`src/rtl/sevenseg_scan_decoder.sv`:
```
// rtl/sevenseg_scan_decoder.sv - two-digit multiplexed seven-segment scan decoder
//
// Samples a scanned, active-low seven-segment bus and debounces each digit
// phase. Once both digits have been accepted, the block presents them as one
// frame under a valid/ready handshake.
//
// Ports:
//   clkOut   scan-rate clock, rising edge
//   reset    asynchronous active-low reset
//   seg      segment bus {g,f,e,d,c,b,a}, active-low
//   Enable   digit select: 2'b10 left, 2'b01 right, anything else idle
//   Ldigit   presented left value (hex 0..F)
//   Rdigit   presented right value (0..7)
//   valid    frame held on Ldigit/Rdigit
//   ready    consumer takes the frame
//   err      sticky: invalid pattern or right value above 7
//   overrun  sticky: a complete frame was dropped while valid was pending
//   clr      synchronous clear of err, overrun (and errcnt)
//   errcnt   saturating error-event count, present only with SCAN_ERRCNT_EN
//
// Optional feature macro: SCAN_ERRCNT_EN
module sevenseg_scan_decoder #(
    parameter int STABLE_CNT = 3
) (
    input  logic       clkOut,
    input  logic       reset,
    input  logic [6:0] seg,
    input  logic [1:0] Enable,
    output logic [3:0] Ldigit,
    output logic [2:0] Rdigit,
    output logic       valid,
    input  logic       ready,
    output logic       err,
    output logic       overrun,
`ifdef SCAN_ERRCNT_EN
    output logic [7:0] errcnt,
`endif
    input  logic       clr
);

    typedef enum logic {COLLECT, PRESENT} state_t;

    localparam logic [3:0] STABLE      = 4'(STABLE_CNT);
    localparam logic [8:0] IDLE_SAMPLE = 9'h000;

    state_t     state;
    logic [8:0] prev;
    logic [3:0] cnt;
    logic       lgot;
    logic       rgot;
    logic [3:0] lshadow;
    logic [2:0] rshadow;

    logic [8:0] sample;
    logic [6:0] pattern;
    logic       active;
    logic       same;
    logic [3:0] cnt_next;
    logic       accept;
    logic       code_ok;
    logic [3:0] code_val;
    logic       left_load;
    logic       right_load;
    logic       err_event;
    logic       frame_done;
    logic       drop;

    assign sample  = {Enable, seg};
    assign pattern = ~seg;
    assign active  = (Enable == 2'b10) || (Enable == 2'b01);
    assign same    = (sample == prev);

    always_comb begin
        code_ok  = 1'b1;
        code_val = 4'h0;
        case (pattern)
            7'h3F: code_val = 4'h0;
            7'h06: code_val = 4'h1;
            7'h5B: code_val = 4'h2;
            7'h4F: code_val = 4'h3;
            7'h66: code_val = 4'h4;
            7'h6D: code_val = 4'h5;
            7'h7D: code_val = 4'h6;
            7'h07: code_val = 4'h7;
            7'h7F: code_val = 4'h8;
            7'h6F: code_val = 4'h9;
            7'h77: code_val = 4'hA;
            7'h7C: code_val = 4'hB;
            7'h39: code_val = 4'hC;
            7'h5E: code_val = 4'hD;
            7'h79: code_val = 4'hE;
            7'h71: code_val = 4'hF;
            default: code_ok = 1'b0;
        endcase
    end

    always_comb begin
        cnt_next = 4'd0;
        if (active) begin
            if (!same)
                cnt_next = 4'd1;
            else if (cnt >= STABLE)
                cnt_next = STABLE;
            else
                cnt_next = cnt + 4'd1;
        end
    end

    // A run is accepted only on the edge where it first reaches STABLE; a
    // saturated run of the same sample keeps cnt at STABLE without re-firing.
    assign accept     = active && (cnt_next == STABLE) && !(same && (cnt == STABLE));
    assign left_load  = accept && code_ok && (Enable == 2'b10);
    assign right_load = accept && code_ok && !code_val[3] && (Enable == 2'b01);
    assign err_event  = accept && !left_load && !right_load;
    assign frame_done = lgot && rgot;
    assign drop       = (state == PRESENT) && frame_done && !ready;

    always_ff @(posedge clkOut or negedge reset) begin
        if (!reset) begin
            state   <= COLLECT;
            prev    <= IDLE_SAMPLE;
            cnt     <= 4'd0;
            lgot    <= 1'b0;
            rgot    <= 1'b0;
            lshadow <= 4'd0;
            rshadow <= 3'd0;
            Ldigit  <= 4'd0;
            Rdigit  <= 3'd0;
            valid   <= 1'b0;
            err     <= 1'b0;
            overrun <= 1'b0;
`ifdef SCAN_ERRCNT_EN
            errcnt  <= 8'd0;
`endif
        end else begin
            prev <= active ? sample : IDLE_SAMPLE;
            cnt  <= cnt_next;

            // A digit accepted on the completion edge belongs to the next
            // frame, so a fresh load takes priority over the clear.
            lgot <= left_load  || (lgot && !frame_done);
            rgot <= right_load || (rgot && !frame_done);
            if (left_load)
                lshadow <= code_val;
            if (right_load)
                rshadow <= code_val[2:0];

            case (state)
                COLLECT: begin
                    if (frame_done) begin
                        Ldigit <= lshadow;
                        Rdigit <= rshadow;
                        valid  <= 1'b1;
                        state  <= PRESENT;
                    end
                end
                PRESENT: begin
                    if (frame_done && ready) begin
                        Ldigit <= lshadow;
                        Rdigit <= rshadow;
                    end else if (!frame_done && ready) begin
                        valid <= 1'b0;
                        state <= COLLECT;
                    end
                end
            endcase

            if (drop)
                overrun <= 1'b1;
            else if (clr)
                overrun <= 1'b0;

            if (err_event)
                err <= 1'b1;
            else if (clr)
                err <= 1'b0;

`ifdef SCAN_ERRCNT_EN
            if (clr)
                errcnt <= err_event ? 8'd1 : 8'd0;
            else if (err_event && (errcnt != 8'hFF))
                errcnt <= errcnt + 8'd1;
`endif
        end
    end

endmodule

```
`config.mk`:
```
export PLATFORM = ihp-sg13g2
export DESIGN_NAME = sevenseg_scan_decoder
export DESIGN_NICKNAME = d
export VERILOG_FILES = /design/src/rtl/sevenseg_scan_decoder.sv
export SDC_FILE = /design/constraint.sdc
export NUM_CORES = 1
export LEC_CHECK = 0
export ABC_AREA = 1
export BUFFER_PORTS_ARGS = -buffer_cell sg13g2_buf_2
export CAP_MARGIN = 15
export CORE_MARGIN = 25
export CORE_UTILIZATION = 57
export DETAILED_ROUTE_END_ITERATION = 10
export PLACE_DENSITY = 0.81
export SYNTH_ARGS = -nofsm -noshare
export SYNTH_HDL_FRONTEND = slang
export SYNTH_SLANG_ARGS = --single-unit
```
`constraint.sdc`:
```
create_clock -name clkOut -period 1.6 [get_ports clkOut]
set_input_delay 0.32 -clock clkOut [delete_from_list [all_inputs] [get_ports clkOut]]
set_output_delay 0.32 -clock clkOut [all_outputs]
set_load 0.01 [all_outputs]
```
Yosys cells after proc, flatten, opt, wreduce, memory -nomap -nowiden
Index checks and enable logic that the tools add are counted.
W data, S select, Z words.
{ "op_classes": {"add_sub_neg": 1, "mul": 0, "div": 0, "n_lt_le_gt_ge": 1, "eq_ne": 25, "shifts": 0, "mux": 23, "n_bitwise": 2, "n_reduce_logical": 30} }
{ "ops": {"columns": ["operator", "count"], "rows": [
  ["$eq A7 B7 Y1 const B", 12],
  ["$pmux W4 S15", 1],
  ["$mux W4", 5],
  ["$logic_and A1 B1 Y1", 16],
  ["$reduce_or A16 Y1", 1],
  ["$eq A7 B3 Y1 const B", 2],
  ["$eq A7 B6 Y1 const B", 2],
  ["$mux W1", 10],
  ["$eq A9 B9 Y1", 1],
  ["$mux W9", 1],
  ["$eq A4 B2 Y1 const B", 2],
  ["$pmux W4 S2", 1],
  ["$not A7 Y7", 1],
  ["$logic_not A1 Y1", 6],
  ["$mux W3", 2],
  ["$pmux W3 S2", 1],
  ["$add A4 B1 Y4 const B", 1],
  ["$ge A4 B2 Y1 const B", 1],
  ["$ne A2 B1 Y1 const B", 2],
  ["$ne A2 B2 Y1 const B", 2],
  ["$pmux W1 S2", 2],
  ["$reduce_bool A2 Y1", 2],
  ["$logic_or A1 B1 Y1", 3],
  ["$reduce_and A3 Y1", 1],
  ["4 further kinds", 4]
]} }
{ "totals": {"ff_bits": 33, "latchBits": 0, "ramBits": 0, "mem_bits_ro": 0, "in_bits": 13, "out_inout_bits": 10, "elab_cells": 94, "memories": 0} }

Logic depth before layout (Yosys ltp)
Gate-level depths: netlist of run 1.
{ "logic_depth": {"word_depth": 13, "mapped_depth": 12, "ltp_nobuf": 11} }

Worst setup path before layout of run 1
No wires, ideal clock.
{ "synth_timing": {"path_type": "input -> register", "startpoint": "input port seg[5]", "endpoint": "register err", "setup_ps": 121, "arrival_ps": 1181, "required_ps": 1479, "slack_ps": 298, "stages": 8, "path_buffers": 1, "path_cell_list": "buf_4 -> xor2_1 -> nor2_1 -> nand2_1 -> nor3_2 -> nand3_1 -> nand2_1 -> nand2_1"} }
{ "synth_via": {"elab_chain_cells": 12, "word_cells_on_any_way": 39, "classes_between": "eq/ne (18); mux (5); bitwise (1); reduce/logical (15)"} }
{ "synth_rtl": {"columns": ["element", "line", "source"], "rows": [
  ["from (decl)", "27", "input logic [6:0] seg,"],
  ["$eq A9 B9 Y1", "71", "assign same = (sample == prev);"],
  ["$mux W4", "100", "if (!same)"],
  ["$mux W4", "99", "if (active) begin"],
  ["$eq A4 B2 Y1", "111", "assign accept = active && (cnt_next == STABLE) && !(same && (cnt == STABLE));"],
  ["$logic_and A1 B1 Y1 (2 in series)", "111", null],
  ["$logic_and A1 B1 Y1", "112, 113", null],
  ["$logic_and A1 B1 Y1 (on tied branches)", "112, 113", null],
  ["$logic_not A1 Y1 or $logic_and A1 B1 Y1 (tied branches)", "114, 113", null],
  ["$logic_and A1 B1 Y1 or $logic_not A1 Y1 (tied branches)", "114", "assign err_event = accept && !left_load && !right_load;"],
  ["$logic_and A1 B1 Y1 (*)", "114", null],
  ["$mux W1 or $reduce_bool A2 Y1 (tied branches)", null, null],
  ["to (signal assigned)", "130", "err <= 1'b0;"],
  ["to (signal assigned)", "174", "err <= 1'b1;"],
  ["to (signal assigned)", "176", "err <= 1'b0;"],
  ["to (decl)", "33", "output logic err,"]
]} }
Every way passes the cells marked *; elsewhere a longest branch is shown, timed or not.
A chain may end at the register's enable or synchronous reset.

Final worst setup path of run 1
{ "layout_timing": {"startpoint": "input port seg[3]", "endpoint": "register rshadow[0]"} }
{ "layout_via": {"elab_chain_cells": 9, "word_cells_on_any_way": 32, "classes_between": "eq/ne (18); mux (4); bitwise (1); reduce/logical (9)"} }
{ "layout_rtl": {"columns": ["element", "line", "source"], "rows": [
  ["$eq A9 B9 Y1", "71", null],
  ["$mux W4", "100", null],
  ["$mux W4", "99", null],
  ["$eq A4 B2 Y1", "111", null],
  ["$logic_and A1 B1 Y1 (2 in series)", "111", null],
  ["$logic_and A1 B1 Y1 (3 in series)", "113", "assign right_load = accept && code_ok && !code_val[3] && (Enable == 2'b01);"],
  ["to (signal assigned)", "146", "rshadow <= code_val[2:0];"],
  ["to (decl)", "52", "logic [2:0] rshadow;"]
]} }
Several ways; a longest one is shown, not always the timed one.

==> results of run 1 <==
==> area by class of cell <==
cell class	instances	share of cell area, %
flip-flops and latches	31	45.8
multi-input cells	144	38.6
repair buffers	31	8.04
clock buffers	9	3.94
inverters	21	3.45
clock inverters	1	0.164
==> routing by layer <==
metal | up-vias | global-route usage (%) | wire [microns]
Metal1 | 734 | - | -
Metal2 | 624 | 14.3 | 2920
Metal3 | 45 | 7.96 | 2210
Metal4 | 0 | 0 | 146
Metal5 | - | 0 | 0
==> logic make-up (layout without fill, tap and decap cells) <==
group                  count (synthesis)  in the layout  synth area share [%]
XOR/XNOR                               9              9                  4.43
flip-flops                            31             31                  51.4
AO/OA/AOI/OAI                          6              6                  1.84
buffers and inverters                 23             62                  5.16
AND/OR/NAND/NOR                      122            122                  32.8
multiplexers                           7              7                  4.30
==> synthesized netlist by cell type (2+ instances only) <==
library cell	count	area, sq um
nand3_1	9	81.6
nand2b_1	4	36.3
o21ai_1	4	36.3
mux2_1	7	127
a21oi_1	2	18.1
nor3_1	7	63.5
nand2_1	49	356
nand4_1	8	87.1
xor2_1	8	116
dfrbpq_1	31	1520
nor2_1	41	298
inv_1	21	114
==> cell usage in the layout, fill, tap and decap left out, drive strengths merged, types with 7 or more instances in the layout <==
cell type  instances
buf               40
nand3              9
nand2             50
dfrbpq            31
xor2               8
nor3               8
nand4              8
mux2               7
nor2              41
inv               22
==> through the flow <==
step / total power, uW / setup slack [ps] / std cells
global route: 1610 / 249 / 237
finish: 1560 / 363 / 237
floorplan: 1140 / 298 / 198
CTS: 1560 / 401 / 237
detailed placement: 1180 / 176 / 227
global placement: 1170 / 204 / 227
==> critical path, stage by stage <==
cell and delay, ps:
buf_2 90, inv_1 80, nor2_1 60, nand2_1 50, nand2_1 60, nand2_1 70, nand2_1 80, nor3_1 150
nand3_1 240, nand2_1 90, nand2_1 60
==> power by group through the flow <==
| stage | registers, uW | clock network, uW | logic (uW) |
|---|---|---|---|
| CTS | 1070 | 396 | 96.6 |
| finish | 1070 | 388 | 97.6 |
| global placement | 1080 | 0 | 91.2 |
| detailed placement | 1080 | 0 | 96.1 |
| global route | 1070 | 425 | 110 |
| floorplan | 1080 | 0 | 54.8 |
==> final timing paths <==
kind                       startpoint          to  slack (ps)  cells after the start
max in group asynchronous       reset   Rdigit[1]         840                      3
min in group asynchronous       reset  rshadow[1]         330                      1
setup reg to reg              prev[6]  lshadow[0]         400                      7
setup / recovery               seg[3]  rshadow[0]         360                     11
hold / removal             lshadow[3]  lshadow[3]         290                      2
hold reg to reg            lshadow[3]  lshadow[3]         290                      2
==> sequential cells by signal, indices dropped and copies added (netlist names) <==
signal and flops:
prev 9, Ldigit 4, lshadow 4, Rdigit 3
rshadow 3, cnt 2, err 1, lgot 1
overrun 1, rgot 1, state 1, valid 1
==> impl_metrics.env, run 1 <==
export IMPL_tapCellCount=0
export IMPL_cts_sinks=31
export IMPL_grt_use_total_pct=5.37
export IMPL_syn_nets=211
export IMPL_syn2layout_area_growth_pct=12.4
export IMPL_dp_hpwl_microns=4080
export IMPL_port_buffers=22
export IMPL_ant_nets=0
export IMPL_die_h_microns=122
export IMPL_h_tree_depth=3
export IMPL_finalMaxSlewViolations=0
export IMPL_crit_type="in2reg"
export IMPL_status="completed"
export IMPL_worst_pin_slew_ps=269
export IMPL_combPwrFrac_pct=6.3
export IMPL_post_cts_setup_buffer_count=0
export IMPL_drv_fanout=0
export IMPL_fin_crit_sh_pct=77.3
export IMPL_antenna_found_initial=0
export IMPL_p_per_area_nw_per_um2=469
export IMPL_clkPwrFrac_pct=24.9
export IMPL_skew_ps=4.90
export IMPL_dieWidth_microns=122
export IMPL_max_cap_violations=0
export IMPL_yosysWarningCount=1
export IMPL_finalHoldViolCount=0
export IMPL_relSlewSlack_pct=89.3
export IMPL_grt_pass1_vias=1408
export IMPL_syn_avg_cell_area_sq_um=14.9
export IMPL_crit_path_max_fanout=5
export IMPL_grt_pass1_wl_microns=8580
export IMPL_clkLatencyLatePin_ps=220
export IMPL_drc=0
export IMPL_grt_overflow=0
export IMPL_coreArea_sq_um=4870
export IMPL_power_leakage_uw=0.115
export IMPL_final_area_sq_um=3320
export IMPL_path_clk_slew_ps=40
export IMPL_postCtsHoldBufs=0
export IMPL_drive_above_1_share_pct=14.3
export IMPL_finalSetupViolations=0
export IMPL_synth_cell_type_count=19
export IMPL_layout_min_cycle_time_ps=1240
export IMPL_synth_area_sq_um=2950
export IMPL_swShare_pct=16.0
export IMPL_vias=1403
export IMPL_routed_wirelength_microns=5270
export IMPL_hp_class="reg2reg"
export IMPL_dpl_instance_area_sq_um=3180
export IMPL_nets=251
export IMPL_cts_buffers=9
export IMPL_worstSetupEndpointType="register"
export IMPL_start_util_pct=60.7
export IMPL_holdWs_ps=291
export IMPL_cts_root_buffer="buf_4"
export IMPL_num_rows=18
export IMPL_p_int_uw=1310
export IMPL_yosysSeqAreaShare_pct=51.4
export IMPL_antennaDiodeCount=0
export IMPL_layout_core_utilization_pct=68.2
export IMPL_nFillCells=234
export IMPL_cts_tree="done"
export IMPL_synth_ff_type="dfrbpq_1"
export IMPL_wire_per_inst_microns=22.2
export IMPL_synth_cells=198
export IMPL_via_per_inst=5.92
export IMPL_critPathArrivalTime_ps=1340
export IMPL_rsz0062_at_grt="false"
export IMPL_dr_pass1_iters=4
export IMPL_cp_required_ps=1700
export IMPL_switching_power_uw=248
export IMPL_final_seq_area_sq_um=1520
export IMPL_cts_resized=0
export IMPL_start_kind="primary input"
export IMPL_multi_input_area_sq_um=1280
export IMPL_share_seq_of_total_power_pct=68.8
export IMPL_drt_initial_drc_count=100
export IMPL_grt_max_degree=9
export IMPL_cts_path_max_buffers=2
export IMPL_io_pins=23
export IMPL_ys_ff_latch=31
export IMPL_gp_congestion=0.483
export IMPL_fin_tns_setup_ps=0
export IMPL_fmax_mhz=808
export IMPL_dieArea_sq_um=14900
export IMPL_peakVddDrop_mv=1.85
(Power assumes the default switching activity.)
==> inputs of run 2 (changes only) <==
clock period = 1.2 ns   (was 1.6 ns; I/O delays follow)
==> run 2 against run 1 <==
  * Final cell count increased by 17%
  * Utilization increased by 7.4 points
  * Largest power group unchanged
  * Worst setup slack got worse by 300 ps
  * Flip-flop and latch count unchanged
  * Via count increased by 8.4%
  * First-iteration DRC count decreased by 14%
  * Clock-buffer cell count unchanged
  * Clock power increased by 27%
  * Global-route usage increased by 0.30 points
  * Routed wire length increased by 6.5%
  * Die area unchanged
==> impl_metrics.env, run 2 (same netlist as run 1, synthesis figures left out) <==
export IMPL_status="completed"
export IMPL_h_tree_depth=3
export IMPL_finalNonFillerCells=278
export IMPL_vias=1521
export IMPL_reg_top3="prev (9), Ldigit (4), lshadow (4)"
export IMPL_finalSetupViolations=0
export IMPL_routed_wirelength_microns=5620
export IMPL_gp_congestion=0.500
export IMPL_ant_nets=0
export IMPL_clkLatencyLatePin_ps=210
export IMPL_cts_buffers=9
export IMPL_dieArea_sq_um=14900
export IMPL_mostFrequentLayoutCells="nand2_1 (46), buf_1 (43), nor2_1 (36)"
export IMPL_fin_ws_ps=58.4
export IMPL_hp_class="in2reg"
export IMPL_fin_crit_sh_pct=95.1
export IMPL_cp_required_ps=1290
export IMPL_grt_max_degree=9
export IMPL_dpl_instance_area_sq_um=3480
export IMPL_cts_sinks=31
export IMPL_clkPwrFrac_pct=23.8
export IMPL_grt_pass1_vias=1575
export IMPL_finalHoldViolCount=0
export IMPL_cts_root_buffer="buf_4"
export IMPL_wire_per_inst_microns=20.2
export IMPL_share_seq_of_total_power_pct=68.7
export IMPL_final_area_sq_um=3680
export IMPL_path_clk_slew_ps=40
export IMPL_start_kind="register"
export IMPL_dp_hpwl_microns=4540
export IMPL_antennaDiodeCount=0
export IMPL_finalMaxSlewViolations=0
export IMPL_io_pins=23
export IMPL_worst_pin_slew_ps=293
export IMPL_antenna_found_initial=0
export IMPL_relSlewSlack_pct=88.3
export IMPL_max_cap_violations=0
export IMPL_power_leakage_uw=0.0918
export IMPL_start_util_pct=60.7
export IMPL_worstSetupEndpointType="register"
export IMPL_cts_tree="done"
export IMPL_via_per_inst=5.47
export IMPL_drv_fanout=0
export IMPL_peakVddDrop_mv=3.51
export IMPL_drc=0
export IMPL_swShare_pct=15.2
export IMPL_top_register="prev"
export IMPL_largest_reg_flops=9
export IMPL_critPathArrivalTime_ps=1240
export IMPL_switching_power_uw=317
export IMPL_num_rows=18
export IMPL_combPwrFrac_pct=7.5
export IMPL_skew_ps=4.04
export IMPL_p_per_area_nw_per_um2=565
export IMPL_fmax_mhz=876
export IMPL_final_common_cell="nand2_1"
export IMPL_layout_core_utilization_pct=75.5
export IMPL_dr_pass1_iters=4
export IMPL_drt_initial_drc_count=86
export IMPL_nFillCells=246
export IMPL_dpl_worst_slack_ps=-221
export IMPL_dieWidth_microns=122
export IMPL_nets=292
export IMPL_drive_above_1_share_pct=17.3
export IMPL_tapCellCount=0
export IMPL_syn2layout_area_growth_pct=24.5
export IMPL_die_h_microns=122
export IMPL_grt_overflow=0
export IMPL_crit_path_max_fanout=5
export IMPL_layout_min_cycle_time_ps=1140
export IMPL_crit_type="reg2reg"
export IMPL_coreArea_sq_um=4870
export IMPL_port_buffers=22
export IMPL_place_inst=265
export IMPL_cts_path_max_buffers=2
export IMPL_grt_pass1_wl_microns=9180
export IMPL_p_int_uw=1760
export IMPL_grt_use_total_pct=5.67
-- run 2: changes by cell type in the layout (fill, tap and decap cells not counted), sizes merged --
cell,previous run,this run
buf,40,81
-- run 2: repair_timing --
item / CTS / global route
resized for setup: 0 / 10
hold buffers: 0 / 0
endpoints found under the setup margin: 0 / 10
setup buffers: 0 / 3
-- run 2: area by class of cell --
cell class / instances / area, sq um / share of cell area, %
Sequential cell: 31 / 1520 / 41.3
Clock inverter: 1 / 5.44 / 0.148
Timing Repair Buffer: 72 / 597 / 16.2
Multi-Input combinational cell: 144 / 1310 / 35.6
Inverter: 21 / 114 / 3.11
Clock buffer: 9 / 131 / 3.55
-- run 2: power groups by stage --
stage,Combinational (uW),Sequential [uW],Clock [uW]
2_1_floorplan,77.1,1440,0
3_3_place_gp,141,1440,0
3_5_place_dp,148,1440,0
4_1_cts,149,1430,508
5_1_grt,174,1430,548
6_report,156,1430,494
-- run 2: routing by layer --
layer	share of wire [%]	wire [microns]	vias to the layer above	GRT usage, %
Metal1	-	-	821	-
Metal4	4.3	241	0	0.582
Metal3	37	2100	34	7.31
Metal5	0	0	-	0
Metal2	58	3280	666	15.9
-- run 2: through the flow --
step / power (uW) / TNS, ps / hold slack (ps)
after global routing: 2150 / -157 / 226
after CTS: 2080 / 0 / 226
after floorplan: 1520 / -56.8 / 258
final: 2080 / 0 / 233
after global placement: 1580 / -1100 / 273
after detailed placement: 1590 / -1930 / 277
-- run 2: path summary, 6_finish.rpt --
| kind | from | end | depth (start not counted) | slack (ps) |
|---|---|---|---|---|
| setup / recovery | prev[3] | rshadow[0] | 9 | 60 |
| hold / removal | clr | overrun | 3 | 230 |
| setup reg to reg | prev[3] | rshadow[0] | 9 | 60 |
| hold reg to reg | state | valid | 1 | 290 |
| max in group asynchronous | reset | Ldigit[1] | 3 | 590 |
| min in group asynchronous | reset | prev[2] | 1 | 270 |
-- run 2: critical path, stage by stage (launching register included) --
cell and delay [ps]:
dfrbpq_1 180, xor2_1 90, nor2_1 70, nand3_1 130
nor3_2 170, buf_1 110, nand3_1 80, buf_4 110
nand2_1 40, nand2_1 50
==> inputs of run 3 (changes only) <==
ABC_AREA = 0   (was 1)
==> run 3 against run 2 <==
  * The run now ends with setup timing unresolved
  * Clock power grew 3%
  * Synthesized cell count is 21% lower
  * Routed wire length up 1.8%
  * First-iteration DRC count increased by 8.1%
  * Largest power group unchanged
  * Critical path type unchanged
  * Power up 1.8%
==> impl_metrics.env, run 3 <==
export IMPL_dieWidth_microns=122
export IMPL_die_h_microns=122
export IMPL_yosysMostFrequentCell="dfrbpq_1"
export IMPL_cts_buffers=9
export IMPL_routed_wirelength_microns=5720
export IMPL_synth_ff_type="dfrbpq_1"
export IMPL_vias=1427
export IMPL_largest_reg_flops=9
export IMPL_power_leakage_uw=0.101
export IMPL_p_int_uw=1780
export IMPL_start_util_pct=60.9
export IMPL_share_seq_of_total_power_pct=67.4
export IMPL_final_common_cell="buf_1"
export IMPL_top_register="prev"
export IMPL_nFillCells=195
export IMPL_grtUsagemetal4_pct=0
export IMPL_num_rows=18
export IMPL_grt_use_total_pct=5.95
export IMPL_ant_nets=0
export IMPL_io_pins=23
export IMPL_gp_congestion=0.466
export IMPL_ys_top_cells_by_area="dfrbpq_1 (51%), mux2_1 (8.6%), buf_8 (4.0%)"
export IMPL_max_cap_violations=0
export IMPL_antenna_found_initial=0
export IMPL_via_per_inst=5.87
export IMPL_violations="setup timing"
export IMPL_peakVddDrop_mv=5.00
export IMPL_layout_min_cycle_time_ps=1320
export IMPL_metal2Wirelength_microns=3320
export IMPL_switching_power_uw=335
export IMPL_hp_class="in2reg"
export IMPL_p_per_area_nw_per_um2=571
export IMPL_coreArea_sq_um=4870
export IMPL_yosys_top_cells_count="dfrbpq_1 (31), mux2_1 (14), o21ai_1 (11)"
export IMPL_grt_pass1_wl_microns=9450
export IMPL_swShare_pct=15.8
export IMPL_skew_ps=5.05
export IMPL_cts_path_max_buffers=2
export IMPL_combPwrFrac_pct=8.5
export IMPL_cts_root_buffer="buf_4"
export IMPL_syn_avg_cell_area_sq_um=19.0
export IMPL_critPathArrivalTime_ps=1420
export IMPL_antennaDiodeCount=0
export IMPL_synth_cell_type_count=30
export IMPL_rsz0062_at_grt="true"
export IMPL_syn_nets=169
export IMPL_postCtsHoldBufs=0
export IMPL_wire_per_inst_microns=23.5
export IMPL_nets=257
export IMPL_path_clk_slew_ps=40
export IMPL_top_usage_layer="Metal2"
export IMPL_finalSetupViolations=10
export IMPL_fin_tns_setup_ps=-914
export IMPL_worstSetupEndpointType="register"
export IMPL_wl_metal4_microns=289
export IMPL_synth_area_sq_um=2960
export IMPL_tapCellCount=0
export IMPL_fin_ws_ps=-118
export IMPL_dieArea_sq_um=14900
export IMPL_finalHoldViolCount=0
export IMPL_cts_tree="done"
export IMPL_clkLatencyLatePin_ps=220
export IMPL_route_metal3_wl_microns=2110
export IMPL_port_buffers=22
export IMPL_dr_pass1_iters=4
export IMPL_fmax_mhz=759
export IMPL_cts_sinks=31
export IMPL_syn2layout_area_growth_pct=24.9
export IMPL_synth_cells=156
export IMPL_dp_hpwl_microns=4330
export IMPL_drv_fanout=0
export IMPL_yosysWarningCount=1
export IMPL_crit_type="reg2reg"
export IMPL_grt_max_degree=9
export IMPL_relSlewSlack_pct=90.4
export IMPL_holdWs_ps=215
export IMPL_grt_overflow=0
export IMPL_start_kind="register"
export IMPL_clkPwrFrac_pct=24.1
export IMPL_crit_path_max_fanout=4
export IMPL_grt_pass1_vias=1484
export IMPL_mostFrequentLayoutCells="buf_1 (55), dfrbpq_1 (31), buf_2 (25)"
export IMPL_synth_area_leader_cell="dfrbpq_1"
export IMPL_grt_use_metal2_pct=17.1
export IMPL_worst_pin_slew_ps=241
export IMPL_reg_top3="prev (9), Ldigit (4), lshadow (4)"
export IMPL_status="finished with violations"
export IMPL_h_tree_depth=3
export IMPL_yosysSeqAreaShare_pct=51.3
export IMPL_grtUsagemetal3_pct=7.86
export IMPL_cp_required_ps=1300
export IMPL_drc=0
export IMPL_ys_ff_latch=31
export IMPL_power_uw=2110
export IMPL_synth_top_area_share_pct=51.3
export IMPL_drive_above_1_share_pct=20.6
export IMPL_fin_crit_sh_pct=110
export IMPL_finalMaxSlewViolations=0
export IMPL_drt_initial_drc_count=93
-- run 3: power groups by stage --
stage | Sequential [uW] | Combinational [uW] | Clock, uW
floorplan | 1440 | 103 | 0
global placement | 1440 | 153 | 0
detailed placement | 1440 | 161 | 0
CTS | 1420 | 163 | 522
global route | 1420 | 197 | 570
finish | 1420 | 179 | 510
-- run 3: per-layer routing --
layer | share of wire, % | up-vias
Metal5 | 0 | -
Metal4 | 5.1 | 0
Metal3 | 37 | 53
Metal2 | 58 | 642
Metal1 | - | 732
-- run 3: per-stage QoR --
stage	setup WS, ps	area, sq um	utilization (%)	cells
after floorplan	-79.5	2980	-	156
after global placement	-172	3430	70.4	226
after detailed placement	-260	3430	70.4	226
after CTS	-15.2	3610	74.1	242
after global routing	-214	3700	76.0	243
final	-118	3700	76.0	243
-- run 3: kinds of logic (layout without fill, tap and decap cells) --
family,count (synthesis),count (layout),share of synthesized area [%]
buffers and inverters,17,104,7.90
multiplexers,14,14,8.57
XOR/XNOR,9,9,4.41
AND/OR/NAND/NOR,66,66,21.4
AO/OA/AOI/OAI,19,19,6.49
flip-flops,31,31,51.3
-- run 3: what timing repair did --
item / 4_1_cts / 5_1_grt
setup buffers: 6 / 6
pin swaps: 2 / 7
setup endpoints to repair: 7 / 12
gates resized for setup: 0 / 12
cloned: 0 / 0
-- run 3: cell type report --
type / count / area [sq um] / area share (%)
repair buffers: 87 / 755 / 20.4
multi-input cells: 108 / 1250 / 33.8
clock inverters: 1 / 5.44 / 0.147
flip-flops and latches: 31 / 1520 / 41.0
clock buffers: 9 / 131 / 3.53
inverters: 7 / 38.1 / 1.03
-- run 3: critical path: stages (launching register included) --
cell	delay, ps
dfrbpq_1	180
xor2_1	110
nor4_2	170
nand4_1	200
buf_1	110
nor3_2	90
nand3_1	100
buf_4	110
mux2_1	130
-- run 3: path summary, 6_finish.rpt --
path	startpoint	to	slack, ps	cells past startpoint
hold reg to reg	state	valid	270	1
max in group asynchronous	reset	lshadow[3]	630	2
setup reg to reg	prev[1]	rshadow[1]	-120	8
min in group asynchronous	reset	cnt[1]	250	1
hold / removal	clr	err	220	3
setup / recovery	prev[1]	rshadow[1]	-120	8
